## src/rtl/core_issue_ctrl_pkg.sv

```systemverilog
// ----------------------------------------------------------------------------
// core_issue_ctrl_pkg
//   Shared micro-architecture definitions for the in-order issue controller:
//   - register-file and unit sizing
//   - unit index constants
//   - the issue FSM state encoding
//   - the register index type
//   - a helper that expands a register index into a one-hot register mask
// ----------------------------------------------------------------------------
package core_issue_ctrl_pkg;

  localparam int NUM_REGS          = 16;  // architectural registers = mask width
  localparam int REG_W             = 4;   // width of a register index
  localparam int UNITS             = 3;   // execution units
  localparam int UNIT_W            = 2;   // width of a unit index
  localparam int FLUSH_DEPTH_DEF   = 2;   // fetch redirect latency in cycles

  localparam logic [UNIT_W-1:0] UNIT_ALU    = 2'd0;
  localparam logic [UNIT_W-1:0] UNIT_BRANCH = 2'd1;
  localparam logic [UNIT_W-1:0] UNIT_MEM    = 2'd2;

  typedef enum logic [1:0] {
    RUN     = 2'd0,
    BR_WAIT = 2'd1,
    FLUSH   = 2'd2
  } issue_state_t;

  typedef logic [REG_W-1:0] reg_idx_t;

  // One-hot register mask, optionally gated off
  function automatic logic [NUM_REGS-1:0] reg_onehot(input logic en, input reg_idx_t r);
    logic [NUM_REGS-1:0] m;
    m = '0;
    if (en) m[r] = 1'b1;
    return m;
  endfunction

endpackage

```

## src/rtl/core_issue_ctrl_scoreboard.sv

```systemverilog
// ----------------------------------------------------------------------------
// core_scoreboard
//   Register scoreboard: one pending bit per architectural register, set when
//   an instruction that writes that register issues and cleared when its
//   writeback commits. A set and a clear of the same bit in one cycle leave
//   the bit set (the new writer is still outstanding).
// Ports
//   clk       in   clock
//   rst_n     in   synchronous active-low reset, clears all pending bits
//   set_en    in   issue of a register-writing instruction this cycle
//   set_rd    in   destination register of that instruction
//   clr_en    in   writeback commit this cycle
//   clr_rd    in   register being committed
//   raw_mask  in   destinations still in flight inside the execution units
//   pending   out  registered scoreboard
//   busy      out  pending | raw_mask (sources that may not be read yet)
// ----------------------------------------------------------------------------
module core_scoreboard
  import core_issue_ctrl_pkg::*;
(
  input  logic                clk,
  input  logic                rst_n,
  input  logic                set_en,
  input  reg_idx_t            set_rd,
  input  logic                clr_en,
  input  reg_idx_t            clr_rd,
  input  logic [NUM_REGS-1:0] raw_mask,
  output logic [NUM_REGS-1:0] pending,
  output logic [NUM_REGS-1:0] busy
);

  logic [NUM_REGS-1:0] pending_reg;
  logic [NUM_REGS-1:0] pending_next;

  genvar gi;
  generate
    for (gi = 0; gi < NUM_REGS; gi++) begin : g_bit
      logic set_hit;
      logic clr_hit;
      assign set_hit = set_en && (set_rd == REG_W'(gi));
      assign clr_hit = clr_en && (clr_rd == REG_W'(gi));
      // Set dominates clear; clearing an idle bit is harmless.
      assign pending_next[gi] = set_hit | (pending_reg[gi] & ~clr_hit);
    end
  endgenerate

  always_ff @(posedge clk) begin
    if (!rst_n) pending_reg <= '0;
    else        pending_reg <= pending_next;
  end

  assign pending = pending_reg;
  assign busy    = pending_reg | raw_mask;

endmodule

```

## src/rtl/core_issue_ctrl.sv

```systemverilog
// ----------------------------------------------------------------------------
// core_issue_ctrl
//   In-order, zero-buffer issue controller between decode and the ALU, branch
//   and memory units. An instruction issues in the cycle it is presented if
//   the FSM is in RUN, no redirect is signalled, it has no RAW/WAW hazard
//   against the scoreboard / in-flight mask, and its unit is not stalled.
//   A branch issue blocks issue for one cycle while it resolves; a redirect
//   holds flush for FLUSH_DEPTH cycles.
// Ports
//   clk, rst_n                   clock, synchronous active-low reset
//   in_valid, in_rs1, in_rs2,
//   in_rd, in_use_rs1,
//   in_use_rs2, in_wb, in_unit   decoded instruction
//   in_ready                     instruction accepted (issued) this cycle
//   unit_start                   one-hot start to the target unit
//   unit_stall                   per-unit busy
//   raw_mask                     in-flight destination mask from the units
//   wb_ready, wb_rd              writeback commit
//   branch                       redirect from the branch unit
//   flush                        discard fetched/decoded instructions
//   pending                      scoreboard contents
// ----------------------------------------------------------------------------
module core_issue_ctrl
  import core_issue_ctrl_pkg::*;
#(
  parameter int FLUSH_DEPTH = FLUSH_DEPTH_DEF
) (
  input  logic                clk,
  input  logic                rst_n,
  input  logic                in_valid,
  input  reg_idx_t            in_rs1,
  input  reg_idx_t            in_rs2,
  input  reg_idx_t            in_rd,
  input  logic                in_use_rs1,
  input  logic                in_use_rs2,
  input  logic                in_wb,
  input  logic [UNIT_W-1:0]   in_unit,
  output logic                in_ready,
  output logic [UNITS-1:0]    unit_start,
  input  logic [UNITS-1:0]    unit_stall,
  input  logic [NUM_REGS-1:0] raw_mask,
  input  logic                wb_ready,
  input  reg_idx_t            wb_rd,
  input  logic                branch,
  output logic                flush,
  output logic [NUM_REGS-1:0] pending
);

  localparam int CNT_W = (FLUSH_DEPTH > 1) ? $clog2(FLUSH_DEPTH) : 1;
  localparam logic [CNT_W-1:0] CNT_INIT = CNT_W'(FLUSH_DEPTH - 1);

  issue_state_t        state_reg, state_next;
  logic [CNT_W-1:0]    cnt_reg, cnt_next;
  logic [NUM_REGS-1:0] busy;
  logic [UNITS-1:0]    unit_hit;
  logic                unit_ok;
  logic                unit_blocked;
  logic                hazard;
  logic                issue;

  // Decode the target unit once; an index past the last unit matches nothing
  // and is therefore never issued.
  genvar gi;
  generate
    for (gi = 0; gi < UNITS; gi++) begin : g_unit
      assign unit_hit[gi] = (in_unit == UNIT_W'(gi));
    end
  endgenerate

  assign unit_ok      = |unit_hit;
  assign unit_blocked = |(unit_hit & unit_stall);

  // Sources check against in-flight results too; the destination only needs
  // the scoreboard (WAW). A bit clearing this cycle still blocks: no bypass.
  assign hazard = (in_use_rs1 & busy[in_rs1])
                | (in_use_rs2 & busy[in_rs2])
                | (in_wb & pending[in_rd])
                | ~unit_ok;

  assign issue = in_valid && (state_reg == RUN) && !branch && !hazard && !unit_blocked;

  assign in_ready   = issue;
  assign unit_start = issue ? unit_hit : '0;
  assign flush      = (state_reg == FLUSH);

  core_scoreboard u_scoreboard (
    .clk      (clk),
    .rst_n    (rst_n),
    .set_en   (issue & in_wb),
    .set_rd   (in_rd),
    .clr_en   (wb_ready),
    .clr_rd   (wb_rd),
    .raw_mask (raw_mask),
    .pending  (pending),
    .busy     (busy)
  );

  always_ff @(posedge clk) begin
    if (!rst_n) begin
      state_reg <= FLUSH;
      cnt_reg   <= CNT_INIT;
    end else begin
      state_reg <= state_next;
      cnt_reg   <= cnt_next;
    end
  end

  always_comb begin
    state_next = state_reg;
    cnt_next   = cnt_reg;
    if (branch) begin
      // A redirect restarts the flush window from any state.
      state_next = FLUSH;
      cnt_next   = CNT_INIT;
    end else begin
      case (state_reg)
        RUN: begin
          if (issue && (in_unit == UNIT_BRANCH)) state_next = BR_WAIT;
        end
        BR_WAIT: begin
          state_next = RUN;
        end
        FLUSH: begin
          if (cnt_reg == '0) state_next = RUN;
          else               cnt_next   = cnt_reg - 1'b1;
        end
        default: begin
          state_next = FLUSH;
          cnt_next   = CNT_INIT;
        end
      endcase
    end
  end

endmodule
```

## config.mk

```make
export PLATFORM = asap7
export DESIGN_NAME = core_issue_ctrl
export DESIGN_NICKNAME = d
export VERILOG_FILES = /design/src/rtl/core_issue_ctrl_pkg.sv /design/src/rtl/core_issue_ctrl_scoreboard.sv /design/src/rtl/core_issue_ctrl.sv
export SDC_FILE = /design/constraint.sdc
export NUM_CORES = 1
export LEC_CHECK = 0
export BUFFER_PORTS_ARGS = -buffer_cell BUFx2_ASAP7_75t_R
export CORE_MARGIN = 0.5
export CORE_UTILIZATION = 40
export CORNER = TC
export DETAILED_ROUTE_END_ITERATION = 10
export PLACE_DENSITY_LB_ADDON = 0.08
export REMOVE_ABC_BUFFERS = 1
export SETUP_SLACK_MARGIN = 30.0
export SYNTH_ARGS = -nofsm -noshare
export SYNTH_HDL_FRONTEND = slang
export SYNTH_SLANG_ARGS = --single-unit
```

## constraint.sdc

```tcl
# times in ps, capacitances in fF
create_clock -name clk -period 298 [get_ports clk]
set_input_delay 29.8 -clock clk [delete_from_list [all_inputs] [get_ports clk]]
set_output_delay 29.8 -clock clk [all_outputs]
set_load 1 [all_outputs]
```

==> results of run 1 <==
## cells in the final DEF, fill, tap and decap left out, drive strengths merged
cell / count
AND2: 5
AND3: 46
AND4: 18
AND5: 1
AO21: 21
AO22: 2
AOI221: 1
BUF: 94
DFFHQN: 19
INV: 51
NAND2: 15
NOR2: 8
OA21: 7
OA211: 14
OA22: 1
OA33: 2
OR2: 1
OR3: 9
OR4: 10
## worst paths after layout
path	endpoint	depth (start not counted)	slack, ps	startpoint
max	unit_start[0]	7	-49	u_scoreboard.pending[6]
min	state_reg[0]	2	2	in_unit[0]
max reg2reg	u_scoreboard.pending[15]	9	-19	u_scoreboard.pending[5]
min reg2reg	cnt_reg	2	65	cnt_reg
## repair_timing
| item | CTS | global route |
|---|---|---|
| pin swaps | 8 | 10 |
| setup endpoints to repair | 21 | 21 |
| gates resized for setup | 7 | 3 |
| gates cloned | 0 | 0 |
| setup buffers | 3 | 5 |
## layout make-up
type	count	area [um2]
sequential	19	5.54
inverter	51	2.27
fill	384	26.1
multi-input combinational	161	15.8
tap	56	1.63
clock buffer	4	0.292
timing repair buffer	90	7.17
## worst max-delay path, delay by kind of cell (launching register included)
kind | cells | cell delay (ps)
buffers and inverters | 1 | 16
AOI/OAI and AO/OA | 1 | 26
and+or+nand+nor | 5 | 156
DFF | 1 | 71
## through the flow
stage	area [um2]	setup slack [ps]
final	32.7	-49.4
after global routing	32.7	-57.7
after CTS	32.2	-51.9
after detailed placement	31.4	-11.7
after global placement	31.4	-8.09
after floorplan	23.5	17.4
## cells by family (layout without fill, tap and decap cells)
kind of cell | after synthesis | count (layout) | share of synthesized area, %
buf+inv | 62 | 145 | 13.9
compound gates | 48 | 48 | 21.1
simple gates | 113 | 113 | 42.6
flops | 19 | 19 | 22.4
## per-layer routing
metal,up-vias,share of wire (%),global-route usage [%]
M1,1016,-,-
M5,0,3.7,2.79
M7,-,0,0
M2,1271,40,24.3
M6,0,0,0
M3,164,48,21.1
M4,41,8.2,2.40
## report_power, final
group          switching, uW  internal (uW)
combinational           26.7           26.4
sequential             0.324           75.1
clock                   24.4           13.7
total                   51.4            115
==> flow_metrics.tcl, run 1 <==
set metrics [dict create \
    outcome "complete, but fails checks" \
    violations "setup timing" \
    yosysMostFrequentCell "INVx1" \
    floorplan.initialDensity_pct 42.0 \
    core_area_um2 58.8 \
    ctsHoldBuffers 0 \
    route.m3.wl_um 310 \
    dr_wl_m4_um 53 \
    drc_errors 0 \
    crit_type "reg2out" \
    m2_length_um 259 \
    via_per_inst 6.54 \
    fin_ws_ps -49.4 \
    clk_path_buf_depth 2 \
    grt_remaining_overflow 0 \
    critPathMaxStageDelay_ps 71 \
    nets 371 \
    clock_tree.root_cell "BUFx2" \
    path_common_cell "OR4x1" \
    grt_max_degree 23 \
    cts.sinks 19 \
    max_slew_margin_pct 76.9 \
    drtIter0Drc 44 \
    place_inst 369 \
    grtUsageTotal_pct 10.5 \
    antenna_left 0 \
    syn_area_per_cell_um2 0.102 \
    grt_pass1_vias 2371 \
    finalCriticalPeriod_ps 347 \
    drtPass1Iterations 4 \
    slew_viol_final 0 \
    hp-class "in2reg" \
    cts_buffers 3 \
    cts_tree "done" \
    p_per_area_nw_per_um2 5090 \
    final-setup-viol-count 21 \
    cp_slowest_cell "DFFHQNx1" \
    antenna_cells 0 \
    area_growth_pct 32.6 \
    synth_area_leaders "DFFHQNx1 22%, AND3x1 16%, INVx1 8.7%" \
    finalPower_uw 167 \
    ys_seq_area_share_pct 22.4 \
    fmaxAchievable_mhz 2880 \
    clk_latency_ps 47 \
    dieWidth_um 8.86 \
    ys_ff_latch 19 \
    wirelength_um 647 \
    tns_ps -404 \
    synthFlopType "DFFHQNx1" \
    top_level_ports 66 \
    largest_reg_flops 16 \
    via_count 2492 \
    hpwl_um 521 \
    hold_viol 0 \
    tightest_slew_ps 73.8 \
    crit_path_start_kind "flop" \
    vdd_ir_drop_max_uv 1470 \
    cp.required_ps 268 \
    synth_cell_type_count 28 \
    critical_path_peak_fanout 5 \
    htreeDepth 1 \
    synth_cells 242 \
    arrival_ps 318 \
    syn_area_um2 24.7 \
    p_leak_uw 0.0321 \
    rows 28 \
    post-route-period-util_pct 117 \
    clk_pin_slew_ps 35 \
    endpoint_kind "primary output" \
    skew_ps 3.72 \
    utilization_pct 55.7 \
    die_y_um 8.86 \
    fin_cells 381 \
    yosysTopAreaCellShare_pct 22.4 \
    synth_common_cells "49 x INVx1, 45 x AND3x1, 19 x DFFHQNx1" \
    async_flop_share_pct 0 \
    port_buffers 65 \
    drive_gt1_share_pct 43.4 \
    yosys.area.top_type "DFFHQNx1" \
    synth_warnings 1 \
    wire_per_inst_um 1.70 \
    die-area_um2 78.4 \
    cp_cell_sequence "AND4x1 > OR4x1 > AO22x1 > OR4x1 > AND3x4 > AND2x4 > BUFx6f" \
    rsz0062_at_grt "yes" \
    place.gp.congestion 0.588 \
    grt_pass1_wl_um 1030 \
    whs_ps 1.86 \
    drv_cap 0 \
]
Note: power is estimated with default switching activity, not from simulation.
==> inputs of run 2 (changes only) <==
Settings changed: SETUP_SLACK_MARGIN 30.0 to 20.0.
==> run 2 against run 1 <==
  * The run still ends with setup timing unresolved
  * First-iteration DRC count rose by 11%
  * Utilization decreased by 0.17 points
  * Non-clock buffer count down 1
  * Combinational power about the same
  * Sequential share of layout area is 0.053 points higher
  * Sequential cell count did not move
  * Fmax fell by 0.66%
  * Critical endpoint unchanged
  * Worst hold slack lost 0.19 ps
==> flow_metrics.tcl, run 2 (same netlist as run 1, synthesis figures left out) <==
set metrics [dict create \
    dr_wl_m4_um 53 \
    arrival_ps 320 \
    via_count 2470 \
    largest_reg_flops 16 \
    grt_max_degree 23 \
    floorplan.initialDensity_pct 42.0 \
    dieWidth_um 8.86 \
    antenna_cells 0 \
    cts_tree "done" \
    nets 370 \
    grtUsageTotal_pct 10.5 \
    via_per_inst 6.50 \
    outcome "complete, but fails checks" \
    grt_pass1_vias 2358 \
    slew_viol_final 0 \
    cts_buffers 3 \
    die_y_um 8.86 \
    wire_per_inst_um 1.70 \
    utilization_pct 55.5 \
    clk_pin_slew_ps 35 \
    grt_remaining_overflow 0 \
    rsz0062_at_grt "yes" \
    finalCriticalPeriod_ps 350 \
    p_per_area_nw_per_um2 5120 \
    p_leak_uw 0.0319 \
    hp-class "in2reg" \
    critical_path_peak_fanout 5 \
    top_level_ports 66 \
    core_area_um2 58.8 \
    m2_length_um 260 \
    tightest_slew_ps 74.0 \
    final_cell_mix "66 x BUFx2, 49 x INVx1, 45 x AND3x1" \
    cts.sinks 19 \
    final_common_cell "BUFx2" \
    tns_ps -420 \
    hold_viol 0 \
    drtIter0Drc 49 \
    wirelength_um 646 \
    clk_latency_ps 47 \
    crit_type "reg2out" \
    drive_gt1_share_pct 42.9 \
    hpwl_um 521 \
    grt_pass1_wl_um 1020 \
    clk_path_buf_depth 2 \
    area_growth_pct 32.2 \
    place.gp.congestion 0.588 \
    design_area_um2 32.6 \
    rows 28 \
    clock_tree.root_cell "BUFx2" \
    ctsHoldBuffers 0 \
    antenna_left 0 \
    drv_cap 0 \
    drc_errors 0 \
    fmaxAchievable_mhz 2860 \
    htreeDepth 1 \
    placed_cell_area_um2 31.4 \
    post-route-period-util_pct 117 \
    violations "setup timing" \
    final-setup-viol-count 21 \
    max_slew_margin_pct 76.9 \
    fin_ws_ps -51.7 \
    crit_path_start_kind "flop" \
    drtPass1Iterations 4 \
    skew_ps 3.71 \
    cp.required_ps 268 \
    vdd_ir_drop_max_uv 1490 \
    route.m3.wl_um 310 \
    die-area_um2 78.4 \
    endpoint_kind "primary output" \
    port_buffers 65 \
]
run 2: cell count changes in the layout (fill, tap and decap cells not counted), sizes merged:
| cell | change |
|---|---|
| BUF | -1 |
run 2: per-stage QoR:
stage                     hold WS [ps]  cells  setup WS, ps  total power (uW)
after floorplan                   31.9    231          17.4               106
after global placement            58.1    369         -8.09               131
after detailed placement          57.9    369         -11.7               131
after CTS                         1.46    374         -51.9               166
after global routing             0.953    380         -59.0               171
final                             1.67    380         -51.7               167
run 2: power by group:
part	leakage, uW	switching [uW]	internal [uW]
sequential	0.00415	0.324	75.1
clock	0.000273	24.9	13.7
combinational	0.0275	26.7	26.4
run 2: worst max-delay path, cell delays in order, from the launching register on:
cell      delay, ps
DFFHQNx1         71
AND4x1           24
OR4x1            35
AO22x1           26
OR4x1            45
AND3x4           33
AND2x4           20
BUFx6f           15
run 2: area by class of cell:
cell class	count	area, um2
flip-flops and latches	19	5.54
clock buffers	4	0.292
well taps	56	1.63
fillers	388	26.2
inverters	51	2.26
repair buffers	89	7.09
multi-input cells	161	15.8
run 2: timing repair:
item	4_1_cts	5_1_grt
gates resized for setup	7	2
pin swaps	9	9
setup endpoints to repair	20	21
setup buffers	1	6
run 2: worst paths after layout:
check / start / to / slack [ps] / cells past startpoint
setup reg to reg: u_scoreboard.pending[6] / u_scoreboard.pending[3] / -20 / 9
hold / removal: in_unit[0] / state_reg[0] / 2 / 2
setup / recovery: u_scoreboard.pending[6] / unit_start[0] / -52 / 7
hold reg to reg: cnt_reg / cnt_reg / 65 / 2
run 2: per-layer routing:
layer / share of wire, % / track usage, %
M2: 40 / 24.3
M3: 48 / 21.0
M4: 8.2 / 2.40
M5: 3.3 / 2.79
M6: 0 / 0
M7: 0 / 0
==> inputs of run 3 (changes only) <==
Settings changed: CORE_UTILIZATION 40 to 52, REMOVE_ABC_BUFFERS 1 to not set, SETUP_SLACK_MARGIN 20.0 to not set.
==> run 3 against run 2 <==
  * The flow finishes with violations (hold timing, setup timing)
  * Non-clock buffer count is 1 lower
  * Register-to-register slack better by 26 ps
  * Sequential share of layout area is 0.15 points lower
  * Setup slack better by 0.98 ps
  * Fmax is 0.28% higher
  * Utilization is 16 points higher
  * Die area is 21% lower
  * Clock skew is 0.82 ps higher
  * Clock power is 29% higher
  * Design area is 0.89% higher
  * Count of clock-buffer cells in the layout stayed put
  * Critical path type unchanged
  * Largest cell class unchanged
  * Highest routed layer unchanged
==> flow_metrics.tcl, run 3 (same netlist as run 1, synthesis figures left out) <==
set metrics [dict create \
    clock_tree.root_cell "BUFx2" \
    drtPass1Iterations 3 \
    drc_errors 0 \
    grt_use_m3_pct 27.7 \
    utilization_pct 71.7 \
    cts.sinks 19 \
    antenna_left 0 \
    hp-class "in2reg" \
    rrSetupSlack_ps 6 \
    largest_reg_flops 16 \
    fin_ws_ps -50.7 \
    top_usage_layer "M2" \
    use_m4_pct 2.45 \
    seqPwrFrac_pct 41.9 \
    grt_remaining_overflow 0 \
    endpoint_kind "primary output" \
    grtUsageTotal_pct 13.2 \
    hold_depth 2 \
    wirelength_um 641 \
    placed_cell_area_um2 31.4 \
    hold_viol 1 \
    swShare_pct 29.5 \
    arrival_ps 319 \
    clkPwrFrac_pct 27.6 \
    clk_pin_slew_ps 37 \
    tns_ps -199 \
    grt_pass1_wl_um 990 \
    area_growth_pct 33.4 \
    final_common_cell "BUFx2" \
    floorplan.initialDensity_pct 53.7 \
    p_leak_uw 0.0322 \
    top_level_ports 66 \
    p_per_area_nw_per_um2 5470 \
    hpwl_um 507 \
    htreeDepth 1 \
    max_slew_margin_pct 76.7 \
    internal_power_uw 127 \
    tightest_slew_ps 74.7 \
    port_buffers 65 \
    drive_gt1_share_pct 43.2 \
    r2r_end "u_scoreboard.pending[6]" \
    core_area_um2 45.9 \
    whs_endpoint "state_reg[0]" \
    reg2regPathDepth 8 \
    rsz0062_at_grt "yes" \
    seq_area_um2 5.54 \
    hp-start "in_unit[0]" \
    post-route-period-util_pct 117 \
    dp_slack_ps -21.0 \
    drv_cap 0 \
    final-setup-viol-count 4 \
    vdd_ir_drop_max_uv 2210 \
    slew_viol_final 0 \
    outcome "complete, but fails checks" \
    gr-usage-m2_pct 29.1 \
    cts_buffers 3 \
    die-area_um2 62.2 \
    dieWidth_um 7.89 \
    crit_type "reg2out" \
    p_switching_uw 53.1 \
    multi_input_area_um2 16.2 \
    via_per_inst 6.76 \
    clk_path_buf_depth 2 \
    grt_pass1_vias 2329 \
    final_cell_mix "64 x BUFx2, 49 x INVx1, 45 x AND3x1" \
    wire_per_inst_um 1.71 \
    via_count 2528 \
    place_inst 365 \
    antenna_cells 0 \
    nFillCells 296 \
    place.gp.congestion 0.561 \
    drtIter0Drc 37 \
    critical_path_peak_fanout 5 \
    die_y_um 7.89 \
    fmaxAchievable_mhz 2870 \
    syn_nets 287 \
    finalCriticalPeriod_ps 349 \
    crit_path_start_kind "flop" \
    design_area_um2 32.9 \
    r2r_start "u_scoreboard.pending[9]" \
    skew_ps 4.54 \
    clk_latency_ps 48 \
    nets 370 \
    violations "hold timing, setup timing" \
    grt_max_degree 23 \
    whs_ps -0.538 \
    rows 25 \
    cts_tree "done" \
    pwr-share-comb_pct 30.5 \
    fin_cells 374 \
    cp.required_ps 268 \
]
run 3: cell count changes in the layout (fill, tap and decap cells not counted), sizes merged:
| cell | change |
|---|---|
| AND3 | +1 |
| BUF | -1 |
run 3: how the worst max path moves through the flow:
stage,cells after the start,slack (ps),end,start
finish,8,-51,unit_start[1],u_scoreboard.pending[3]
global route,8,-57,unit_start[1],u_scoreboard.pending[3]
CTS,8,-48,unit_start[1],u_scoreboard.pending[3]
detailed placement,9,-21,in_ready,in_rd[1]
global placement,9,-18,in_ready,in_rd[1]
floorplan,9,17,unit_start[0],in_rd[0]
run 3: what timing repair did:
| item | CTS | global route |
|---|---|---|
| setup endpoints to repair | 4 | 10 |
| pin swaps | 8 | 7 |
| cloned | 1 | 0 |
| resized for setup | 9 | 2 |
| hold buffers | 0 | 0 |
| setup buffers | 3 | 2 |
run 3: power by group through the flow:
stage,Sequential [uW],Combinational [uW],Clock (uW)
after CTS,75.5,53.9,48.9
after detailed placement,78.9,52.5,0
after global placement,78.9,52.2,0
after floorplan,78.8,35.0,0
final,75.5,54.9,49.7
after global routing,75.5,57.0,50.3
run 3: final cells by class:
type / instances / area share (%)
clock buffer: 4 / 1.28
inverter: 51 / 6.86
multi-input combinational: 162 / 49.2
sequential: 19 / 16.8
tap: 50 / 4.43
timing repair buffer: 88 / 21.4
run 3: routing by layer:
layer | share of wire (%) | wire, um
M2 | 34 | 221
M3 | 50 | 318
M4 | 12 | 74
M5 | 4.1 | 26
M6 | 0 | 0
M7 | 0 | 0
run 3: critical path, stage by stage, from the launching register on:
cell      delay (ps)
DFFHQNx1          73
NAND2x1           12
OA211x2           36
OA21x2            24
AO21x1            23
AOI221x1          23
AND3x4            36
AND3x1            26
BUFx3             17
run 3: metrics by stage:
step / hold slack [ps] / power, uW
after global placement: 57.8 / 131
after CTS: 0.296 / 178
after global routing: 0.680 / 183
final: -0.538 / 180
after floorplan: 31.9 / 114
after detailed placement: 58.0 / 131
